$ cat src/rtl/sample_stream_pacer.sv
// Sample FIFO feeding the PWM modulator input register: releases one buffered sample
// every (divider+1) modulator pulses, with sticky underrun/overrun reporting.
module sample_stream_pacer #(
  parameter int               WIDTH        = 16,
  parameter int               DEPTH_LOG2   = 2,
  parameter int               DIV_BITS     = 6,
  parameter logic [WIDTH-1:0] RESET_SAMPLE = 'h2000
) (
  input  logic                  clk,
  input  logic                  reset,
  input  logic                  wr_en,
  input  logic [WIDTH-1:0]      wr_data,
  input  logic                  enable,
  input  logic [DIV_BITS-1:0]   divider,
  input  logic                  pulse_done,
  input  logic                  flush,
  input  logic                  clear_flags,
  output logic [WIDTH-1:0]      sample_out,
  output logic                  sample_update,
  output logic [DEPTH_LOG2:0]   fill_level,
  output logic                  full,
  output logic                  underrun,
  output logic                  overrun
);

  localparam int                DEPTH      = 1 << DEPTH_LOG2;
  localparam logic [DEPTH_LOG2:0] FULL_LEVEL = (DEPTH_LOG2+1)'(DEPTH);

  logic [WIDTH-1:0]      mem [DEPTH];
  logic [DEPTH_LOG2-1:0] rd_ptr;
  logic [DEPTH_LOG2-1:0] wr_ptr;
  logic [DIV_BITS-1:0]   cnt;

  logic empty;
  logic tick;
  logic pop;
  logic push;
  logic underrun_evt;
  logic overrun_evt;

  // Flush overrides everything in its cycle: no tick, no pop, no push and no flag events.
  assign full         = (fill_level == FULL_LEVEL);
  assign empty        = (fill_level == '0);
  assign tick         = enable && pulse_done && (cnt == '0) && !flush;
  assign pop          = tick && !empty;
  assign push         = wr_en && !flush && (!full || pop);
  assign underrun_evt = tick && empty;
  assign overrun_evt  = wr_en && !flush && full && !pop;

  // Storage needs no reset; fill_level alone decides which entries are valid.
  always_ff @(posedge clk) begin
    if (push) mem[wr_ptr] <= wr_data;
  end

  always_ff @(posedge clk) begin
    if (reset) begin
      cnt           <= '0;
      rd_ptr        <= '0;
      wr_ptr        <= '0;
      fill_level    <= '0;
      sample_out    <= RESET_SAMPLE;
      sample_update <= 1'b0;
      underrun      <= 1'b0;
      overrun       <= 1'b0;
    end else begin
      sample_update <= pop;
      if (pop) sample_out <= mem[rd_ptr];

      if (flush) begin
        cnt        <= '0;
        rd_ptr     <= '0;
        wr_ptr     <= '0;
        fill_level <= '0;
      end else begin
        if (enable && pulse_done) cnt <= (cnt == '0) ? divider : cnt - 1'b1;
        if (pop)  rd_ptr <= rd_ptr + 1'b1;
        if (push) wr_ptr <= wr_ptr + 1'b1;
        case ({push, pop})
          2'b10:   fill_level <= fill_level + 1'b1;
          2'b01:   fill_level <= fill_level - 1'b1;
          default: fill_level <= fill_level;
        endcase
      end

      // A new event in the same cycle as clear_flags keeps the flag set.
      if (underrun_evt)     underrun <= 1'b1;
      else if (clear_flags) underrun <= 1'b0;
      if (overrun_evt)      overrun  <= 1'b1;
      else if (clear_flags) overrun  <= 1'b0;
    end
  end

endmodule
$ cat config.mk
export PLATFORM = asap7
export DESIGN_NAME = sample_stream_pacer
export DESIGN_NICKNAME = d
export VERILOG_FILES = /design/src/rtl/sample_stream_pacer.sv
export SDC_FILE = /design/constraint.sdc
export NUM_CORES = 1
export LEC_CHECK = 0
export BUFFER_PORTS_ARGS = -buffer_cell BUFx2_ASAP7_75t_R
export CELL_PAD_IN_SITES_DETAIL_PLACEMENT = 0
export CELL_PAD_IN_SITES_GLOBAL_PLACEMENT = 1
export CORE_MARGIN = 1.2
export CORE_UTILIZATION = 40
export CORNER = TC
export CTS_CLUSTER_SIZE = 16
export DETAILED_ROUTE_END_ITERATION = 8
export PLACE_DENSITY_LB_ADDON = 0.25
export SLEW_MARGIN = 10
export SYNTH_ARGS = -nofsm -noshare
export SYNTH_HDL_FRONTEND = slang
export SYNTH_SLANG_ARGS = --single-unit
$ cat constraint.sdc
# times in ps, capacitances in fF
create_clock -name clk -period 360 [get_ports clk]
set_input_delay 18 -clock clk [delete_from_list [all_inputs] [get_ports clk]]
set_output_delay 18 -clock clk [all_outputs]
set_load 0.5 [all_outputs]
==> results.yml, run 1 <==
run_status:
  status: "completed"
drt:
  dr_vias_cell: 6.38
  postRouteAntennaNets: 0
  detailroute.wirelength.m3_microns: 520
  dr.max_layer_used: "M5"
  detailedRoute.firstIterationViolations: 81
  wirelength_m2_microns: 524
  total_iterations_of_the_first_detailed_routing_run: 4
  detail_route.wirelength_mm: 1.15
  wl_m4_microns: 59
  route.vias.total: 4319
  post_drt_wl_per_cell_microns: 1.70
  drcViolationCount: 0
setup_path:
  crit_type: "flop to flop"
  reg2regPathDepth: 6
  type_of_destination_of_the_critical_path: "flop"
  critPathLaunchType: "flop"
  timing.critical_path.from: "cnt[2]"
  crit_path_end: "mem[0][11]"
  reg2reg_slack_ps: 40
  crit-reg2reg-capture: "mem[0][11]"
  cp.arrival_ps: 383
  worst_endpoint_required_time_ps: 422
  critical_path.reg2reg.startpoint: "cnt[2]"
  worst-path-max-fanout: 32
yosys:
  synthSimpleGateAreaFrac_pct: 22.6
  synth.cell_area_sq_um: 63.8
  synth_cell_types: 29
  cell_types_with_the_largest_area_share_after_synthesis: "DFFHQNx1_ASAP7_75t_R 44%, NOR2x1_ASAP7_75t_R 7.7%, NAND2x1_ASAP7_75t_R 7.4%, AO21x1_ASAP7_75t_R 6.4%, OA211x2_ASAP7_75t_R 6.2%"
  yosysWarningCount: 1
  yosys.area_share.adder_pct: 0
  synthesis.area_per_instance_sq_um: 0.129
  syn-instance-count: 493
  yosysTopAreaCellShare_pct: 43.9
  synth_flop_cell: "DFFHQNx1_ASAP7_75t_R"
  synth.net_count: 522
  ys_top_cells_by_count: "96 x DFFHQNx1_ASAP7_75t_R, 56 x NOR2x1_ASAP7_75t_R, 54 x NAND2x1_ASAP7_75t_R"
  complex_gate_fraction_of_the_synthesized_area_pct: 24.6
  synth_top_cell_by_area: "DFFHQNx1_ASAP7_75t_R"
  synth_seq_cells: 96
  ys_seq_area_share_pct: 43.9
  post-synth-top-count-cell: "DFFHQNx1_ASAP7_75t_R"
  synth_xor_area_share_pct: 1.01
  synth_comb_area_leader: "compound AO/OA/AOI/OAI gates"
  synth-async-reset-ratio_pct: 0
flow_run:
  max_cap_violations: 0
cells_and_area:
  multi_input_area_sq_um: 30.8
  final.fill_count: 796
  fin_util_pct: 47.1
  finalNetCount: 609
  final_cell_area_sq_um: 73.6
  antenna_cells: 0
  post_route_cells_drive_above_1_share_pct: 40.3
  ff_latch_area_sq_um: 28.0
  layout-area-overhead-vs-synth_pct: 15.4
global_route:
  number_of_global_route_vias_before_repair: 4118
  grtUsageTotal_pct: 6.41
  grt_start_max_net_pins: 38
  global_route_wire_length_before_repair_mm: 1.90
  globalRoute.totalOverflow: 0
clock_tree:
  clock_tree.buffer_depth: 2
  cts_tree: "done"
  cts.repair_timing.setup_buffer_count: 0
  postcts_resize_cnt: 0
  path_clk_slew_ps: 26
  htree_num_levels: 3
  worstSkewPairLatency_ps: 66
  clock_sinks: 96
  hold_buffers: 47
  ctsRootBufferMaster: "BUFx4_ASAP7_75t_R"
  numCtsBuffers: 9
die:
  die_h_microns: 15.0
  floorplan.die.width_microns: 15.0
  die_area_sq_um: 226
  standard_cell_core_area_sq_um: 156
  starting_density_of_the_core_pct: 40.8
  fp-row-count: 46
  ports: 52
pwr:
  max-vdd-ir-drop_v: 0.00265
  power.density_nw_per_um2: 9360
  design_power_total_uw: 689
  power_leakage_uw: 0.0685
timing:
  setup_violation_total_in_the_final_timing_report: 0
  post_route_skew_ps: 3.98
  worst_slew_pin_slew_ps: 155
  fin_crit_ps: 320
  slew_viol_final: 0
  max_freq_ghz: 3.12
  rsz_0062_raised_after_global_routing: "false"
  postLayoutSetupSlackWorst_ps: 39.9
  fin_crit_sh_pct: 88.9
  hold_violations: 0
  setup_total_negative_slack_ps: 0
  worst_slew_margin_rel_pct: 51.5
placement:
  detailed_place_hpwl_microns: 748
  dp_slack_ps: 47.3
  gp_congestion: 0.520
  input_output_buffers: 51
  placedInstanceArea_sq_um: 68.3
hold_path:
  min-delay-path-class: "input port to flop"
## cells by family (layout without fill, tap and decap cells)
kind of cell    count (synthesis)  after routing
simple gates                  160            160
flops                          96             96
xor+xnor                        4              4
compound gates                150            150
buf+inv                        83            175
## stage by stage
step	hold slack [ps]	instances
2_1_floorplan	15.2	493
3_3_place_gp	45.5	613
3_5_place_dp	45.0	613
4_1_cts	1.42	676
5_1_grt	1.96	677
6_report	4.57	677
## routing by layer
metal  track usage [%]  vias up
M7                   0        -
M6                   0        0
M5                2.73        0
M4                1.53       39
M3                12.0      151
M2                15.1     2331
M1                   -     1798
## report_power, final
| part | switching, uW | leakage (uW) | internal [uW] | total [uW] |
|---|---|---|---|---|
| Clock | 101 | 0.00217 | 84.9 | 186 |
| Sequential | 26.2 | 0.0212 | 365 | 391 |
| Combinational | 44.1 | 0.0451 | 67.3 | 111 |
| Total | 172 | 0.0685 | 517 | 689 |
## worst min-delay path by stage
stage,from,to,slack [ps],cells past startpoint
after floorplan,reset,underrun,15,1
after CTS,divider[2],cnt[2],1,3
after detailed placement,reset,underrun,45,2
after global placement,reset,underrun,45,2
final,divider[5],cnt[5],5,4
after global routing,divider[5],cnt[5],2,4
## critical path, stage by stage (launching register included)
cell and delay (ps):
DFFHQNx1_ASAP7_75t_R 74, AND4x1_ASAP7_75t_R 60, AO211x2_ASAP7_75t_R 52, AND4x2_ASAP7_75t_R 42, BUFx6f_ASAP7_75t_R 33, NOR2x1_ASAP7_75t_R 18
AO21x2_ASAP7_75t_R 27
## registers in the layout, summed over array words and instances, names as in the netlist
| name | flops |
|---|---|
| mem | 64 |
| cnt | 6 |
| wr_ptr | 2 |
| fill_level | 3 |
| sample_update | 1 |
| rd_ptr | 2 |
| sample_out | 16 |
| overrun | 1 |
| underrun | 1 |
## layout make-up
type	count	share of cell area, %
tap	92	3.64
timing repair buffer	107	11.0
multi-input combinational	314	41.8
sequential	96	38.0
inverter	52	3.09
clock inverter	1	0.0990
clock buffer	15	2.32
## cells in the final DEF (no fill, tap or decap), types with 10 or more instances in the layout
| master | count |
|---|---|
| BUFx2_ASAP7_75t_R | 101 |
| DFFHQNx1_ASAP7_75t_R | 96 |
| NOR2x1_ASAP7_75t_R | 56 |
| NAND2x1_ASAP7_75t_R | 54 |
| INVx1_ASAP7_75t_R | 52 |
| AO21x1_ASAP7_75t_R | 47 |
| OA211x2_ASAP7_75t_R | 34 |
| OA21x2_ASAP7_75t_R | 25 |
| AO21x2_ASAP7_75t_R | 20 |
| OR2x2_ASAP7_75t_R | 15 |
| OAI21x1_ASAP7_75t_R | 15 |
| AND2x2_ASAP7_75t_R | 10 |
Note: power is estimated with default switching activity, not from simulation.
==> run 2: changes to the inputs <==
--- a/config.mk
+++ b/config.mk
@@ -9,7 +9,7 @@
 export CELL_PAD_IN_SITES_DETAIL_PLACEMENT = 0
 export CELL_PAD_IN_SITES_GLOBAL_PLACEMENT = 1
 export CORE_MARGIN = 1.2
-export CORE_UTILIZATION = 40
+export CORE_UTILIZATION = 47
 export CORNER = TC
 export CTS_CLUSTER_SIZE = 16
 export DETAILED_ROUTE_END_ITERATION = 8
==> results.yml, run 2 (same netlist as run 1, synthesis figures left out) <==
setup_path:
  type_of_destination_of_the_critical_path: "flop"
  reg2regPathDepth: 6
  cp.arrival_ps: 375
  cp_slowest_cell: "DFFHQNx1_ASAP7_75t_R"
  reg2reg_slack_ps: 38
  crit_type: "flop to flop"
  worst_endpoint_required_time_ps: 414
  crit_path_end: "sample_out[9]"
  crit_path_frequent_cell: "NAND2x1_ASAP7_75t_R"
  critical_path.reg2reg.startpoint: "cnt[2]"
  crit_chain: "AND4x1, NAND2x1, OR3x1, BUFx3, NAND2x1, OA211x2"
  crit-reg2reg-capture: "sample_out[9]"
  worst-path-max-fanout: 35
  critical_path_max_stage_delay_ps: 74
  critPathLaunchType: "flop"
  timing.critical_path.from: "cnt[2]"
timing:
  slew_viol_final: 0
  max_freq_ghz: 3.11
  setup_total_negative_slack_ps: 0
  hold_slack_ps: 3.40
  setup_violation_total_in_the_final_timing_report: 0
  worst_slew_pin_slew_ps: 152
  rsz_0062_raised_after_global_routing: "false"
  postLayoutSetupSlackWorst_ps: 38.4
  fin_crit_sh_pct: 89.3
  post_route_skew_ps: 4.06
  fin_crit_ps: 322
  hold_violations: 0
  worst_slew_margin_rel_pct: 52.6
clock_tree:
  htree_num_levels: 3
  postcts_resize_cnt: 0
  ctsRootBufferMaster: "BUFx4_ASAP7_75t_R"
  path_clk_slew_ps: 27
  cts.repair_timing.setup_buffer_count: 0
  worstSkewPairLatency_ps: 65
  cts_tree: "done"
  numCtsBuffers: 9
  clock_tree.buffer_depth: 2
  clock_sinks: 96
die:
  ports: 52
  standard_cell_core_area_sq_um: 131
  die_area_sq_um: 197
  floorplan.die.width_microns: 14.1
  fp-row-count: 42
  die_h_microns: 14.1
  starting_density_of_the_core_pct: 48.7
placement:
  dp_slack_ps: 43.3
  input_output_buffers: 51
  place.detailed.instances: 604
  gp_congestion: 0.534
  detailed_place_hpwl_microns: 732
cells_and_area:
  layoutNonFillerInstCount: 665
  post_route_cells_drive_above_1_share_pct: 39.9
  registers.top_by_ff_count: "mem"
  layout-area-overhead-vs-synth_pct: 14.2
  finalNetCount: 605
  reg.largest.list: "mem: 64 flops, sample_out: 16 flops, cnt: 6 flops"
  antenna_cells: 0
  fin_util_pct: 55.6
  commonest_non_fill_non_tap_cell_in_the_layout: "BUFx2_ASAP7_75t_R"
  mostFrequentLayoutCells: "97 x BUFx2_ASAP7_75t_R, 96 x DFFHQNx1_ASAP7_75t_R, 56 x NOR2x1_ASAP7_75t_R, 54 x NAND2x1_ASAP7_75t_R, 52 x INVx1_ASAP7_75t_R"
  final.fill_count: 707
  largest_register_ffs: 64
pwr:
  power_leakage_uw: 0.0676
  power.density_nw_per_um2: 9340
  max-vdd-ir-drop_v: 0.00246
drt:
  post_drt_wl_per_cell_microns: 1.70
  drcViolationCount: 0
  postRouteAntennaNets: 0
  total_iterations_of_the_first_detailed_routing_run: 2
  route.vias.total: 4242
  dr_vias_cell: 6.38
  detail_route.wirelength_mm: 1.13
  detailedRoute.firstIterationViolations: 80
global_route:
  number_of_global_route_vias_before_repair: 3953
  global_route_wire_length_before_repair_mm: 1.83
  grtUsageTotal_pct: 7.21
  grt_start_max_net_pins: 40
  globalRoute.totalOverflow: 0
run_status:
  status: "completed"
hold_path:
  min-delay-path-class: "input port to flop"
  hold_path_depth: 4
flow_run:
  max_cap_violations: 0
==> run 2: cell count changes in the layout (fill, tap and decap cells not counted), sizes merged <==
cell	previous run	this run
INV	53	56
BUF	122	115
==> run 2: per-stage QoR <==
step	instance area (sq um)	power (uW)
finish	72.9	680
global route	72.9	700
CTS	72.9	683
detailed placement	68.0	508
global placement	68.0	507
floorplan	63.8	491
==> run 2: final cells by class <==
| cell class | instances | area, sq um | area share (%) |
|---|---|---|---|
| clock inverters | 4 | 0.321 | 0.440 |
| multi-input cells | 314 | 30.8 | 42.3 |
| inverters | 52 | 2.27 | 3.12 |
| clock buffers | 12 | 1.31 | 1.80 |
| flip-flops and latches | 96 | 28.0 | 38.4 |
| repair buffers | 103 | 7.73 | 10.6 |
| well taps | 84 | 2.45 | 3.36 |
==> run 2: worst min path at each step <==
stage,start,endpoint,slack [ps]
final,enable,cnt[0],3
after global routing,divider[2],cnt[2],0.06
after CTS,enable,cnt[0],0.7
after detailed placement,reset,underrun,47
after global placement,reset,underrun,46
after floorplan,reset,underrun,15
==> run 2: report_power, final <==
group	internal (uW)	switching, uW
combinational	67.0	45.5
clock	69.8	107
sequential	365	25.6
==> run 2: layer usage <==
layer,up-vias,global-route usage (%),routed length (microns)
M1,1790,-,-
M2,2271,18.3,537
M3,146,12.5,478
M4,35,2.14,74
M5,0,2.59,40
M6,0,0,0
M7,-,0,0
==> run 2: critical path: cells and delay by family (launching register included) <==
family | cells | cell delay (ps)
AO/OA/AOI/OAI | 1 | 29
buffers and inverters | 1 | 48
flip-flops | 1 | 74
AND/OR/NAND/NOR | 4 | 148
==> run 2: repair_timing <==
action / 4_1_cts / 5_1_grt
setup endpoints to repair: 0 / 0
hold buffers: 45 / 0
endpoints found under the hold margin: 75 / 0
==> run 3: changes to the inputs <==
==> constraint.sdc (replaced) <==
# times in ps, capacitances in fF
create_clock -name clk -period 360 [get_ports clk]
set_input_delay 36 -clock clk [delete_from_list [all_inputs] [get_ports clk]]
set_output_delay 36 -clock clk [all_outputs]
set_load 0.5 [all_outputs]
==> results.yml, run 3 (same netlist as run 1, synthesis figures left out) <==
hold_path:
  hold_path_depth: 3
  hold_critical_path_endpoint: "cnt[5]"
  min-delay-start: "divider[5]"
  min-delay-path-class: "input port to flop"
clock_tree:
  clock_sinks: 96
  htree_num_levels: 3
  numCtsBuffers: 9
  path_clk_slew_ps: 26
  clock_tree.buffer_depth: 2
  cts_tree: "done"
  worstSkewPairLatency_ps: 66
  cts.repair_timing.setup_buffer_count: 0
  ctsRootBufferMaster: "BUFx4_ASAP7_75t_R"
pwr:
  power_leakage_uw: 0.0657
  clock_power_share_pct: 24.9
  seq_power_share_pct: 58.8
  max-vdd-ir-drop_v: 0.00260
  total_switching_power_uw: 172
  cell_internal_pwr_uw: 493
  power.density_nw_per_um2: 9360
  power.combinational.fraction_pct: 16.2
  switching_share_pct: 25.8
die:
  die_area_sq_um: 197
  floorplan.die.width_microns: 14.1
  ports: 52
  fp-row-count: 42
  starting_density_of_the_core_pct: 48.7
  standard_cell_core_area_sq_um: 131
  die_h_microns: 14.1
run_status:
  status: "completed"
cells_and_area:
  commonest_non_fill_non_tap_cell_in_the_layout: "DFFHQNx1_ASAP7_75t_R"
  fin_util_pct: 54.2
  layout-area-overhead-vs-synth_pct: 11.3
  finalNetCount: 581
  reg.largest.list: "mem: 64 flops, sample_out: 16 flops, cnt: 6 flops"
  post_route_cells_drive_above_1_share_pct: 37.3
  largest_register_ffs: 64
  antenna_cells: 0
  mostFrequentLayoutCells: "96 x DFFHQNx1_ASAP7_75t_R, 76 x BUFx2_ASAP7_75t_R, 56 x NOR2x1_ASAP7_75t_R, 54 x NAND2x1_ASAP7_75t_R, 52 x INVx1_ASAP7_75t_R"
  registers.top_by_ff_count: "mem"
timing:
  fin_crit_sh_pct: 88.9
  fin_crit_ps: 320
  hold_violations: 0
  setup_violation_total_in_the_final_timing_report: 0
  worst_slew_margin_rel_pct: 53.5
  rsz_0062_raised_after_global_routing: "false"
  slew_viol_final: 0
  worst_slew_pin_slew_ps: 149
  hold_slack_ps: 5.33
  post_route_skew_ps: 4.36
  postLayoutSetupSlackWorst_ps: 40.1
  setup_total_negative_slack_ps: 0
  max_freq_ghz: 3.13
drt:
  post_drt_wl_per_cell_microns: 1.74
  postRouteAntennaNets: 0
  detail_route.wirelength_mm: 1.12
  detailedRoute.firstIterationViolations: 62
  route.vias.total: 4187
  drcViolationCount: 0
  dr_vias_cell: 6.53
  total_iterations_of_the_first_detailed_routing_run: 2
setup_path:
  timing.critical_path.from: "cnt[2]"
  critical_path.reg2reg.startpoint: "cnt[2]"
  cp_slowest_cell: "DFFHQNx1_ASAP7_75t_R"
  path_delay_family: "simple AND/OR/NAND/NOR gates"
  worst_endpoint_required_time_ps: 423
  cp.arrival_ps: 383
  reg2reg_slack_ps: 40
  crit_type: "flop to flop"
  crit-reg2reg-capture: "mem[2][9]"
  type_of_destination_of_the_critical_path: "flop"
  critical_path_max_stage_delay_ps: 73
  worst-path-max-fanout: 16
  crit_chain: "AND4x1, AO211x2, AND4x2, BUFx3, NOR2x1, AO21x2"
  reg2regPathDepth: 6
  critPathBufInv: 1
  critPathLaunchType: "flop"
global_route:
  number_of_global_route_vias_before_repair: 3805
  grt_start_max_net_pins: 40
  global_route_wire_length_before_repair_mm: 1.78
  globalRoute.totalOverflow: 0
  grtUsageTotal_pct: 7.07
placement:
  gp_congestion: 0.537
  dp_slack_ps: 46.2
  detailed_place_hpwl_microns: 737
  input_output_buffers: 51
flow_run:
  max_cap_violations: 0
run 3: area by class of cell:
cell class	instances	area (sq um)
Inverter	52	2.27
Clock inverter	2	0.175
Timing Repair Buffer	79	5.98
Tap cell	84	2.45
Fill cell	726	60.1
Sequential cell	96	28.0
Clock buffer	14	1.33
Multi-Input combinational cell	314	30.8
run 3: stage by stage:
step / total power, uW / cells / instance area, sq um
2_1_floorplan: 491 / 493 / 63.8
3_3_place_gp: 507 / 604 / 68.0
3_5_place_dp: 508 / 604 / 68.0
4_1_cts: 668 / 639 / 70.8
5_1_grt: 683 / 641 / 71.0
6_report: 665 / 641 / 71.0
run 3: how the worst max path moves through the flow:
stage                     endpoint  slack [ps]  cells after the start
finish                   mem[2][9]          40                      6
CTS                 sample_out[13]          45                      6
floorplan           sample_out[10]          67                      7
global route        sample_out[13]          33                      6
detailed placement  sample_out[15]          46                      6
global placement         mem[2][6]          52                      5
run 3: layer usage:
metal,global-route usage (%),routed length [microns],part of all wire [%],vias up
M7,0,0,0,-
M1,-,-,-,1742
M4,1.89,73,6.5,34
M5,3.10,43,3.9,0
M3,12.1,473,42,182
M2,17.9,524,47,2229
M6,0,0,0,0
run 3: power by group through the flow:
| stage | Clock (uW) | Combinational, uW | Sequential, uW |
|---|---|---|---|
| 2_1_floorplan | 0 | 89.5 | 402 |
| 3_3_place_gp | 0 | 103 | 404 |
| 3_5_place_dp | 0 | 104 | 405 |
| 4_1_cts | 168 | 108 | 391 |
| 5_1_grt | 176 | 114 | 393 |
| 6_report | 166 | 108 | 391 |
run 3: timing repair:
item | in CTS | in global routing
resized for setup | 0 | 0
hold endpoints to repair | 69 | 1
hold buffers | 19 | 2
run 3: worst reg2reg max path, stage delays in order (launching register included):
cell,delay (ps)
DFFHQNx1_ASAP7_75t_R,73
AND4x1_ASAP7_75t_R,60
AO211x2_ASAP7_75t_R,53
AND4x2_ASAP7_75t_R,44
BUFx3_ASAP7_75t_R,36
NOR2x1_ASAP7_75t_R,23
AO21x2_ASAP7_75t_R,27
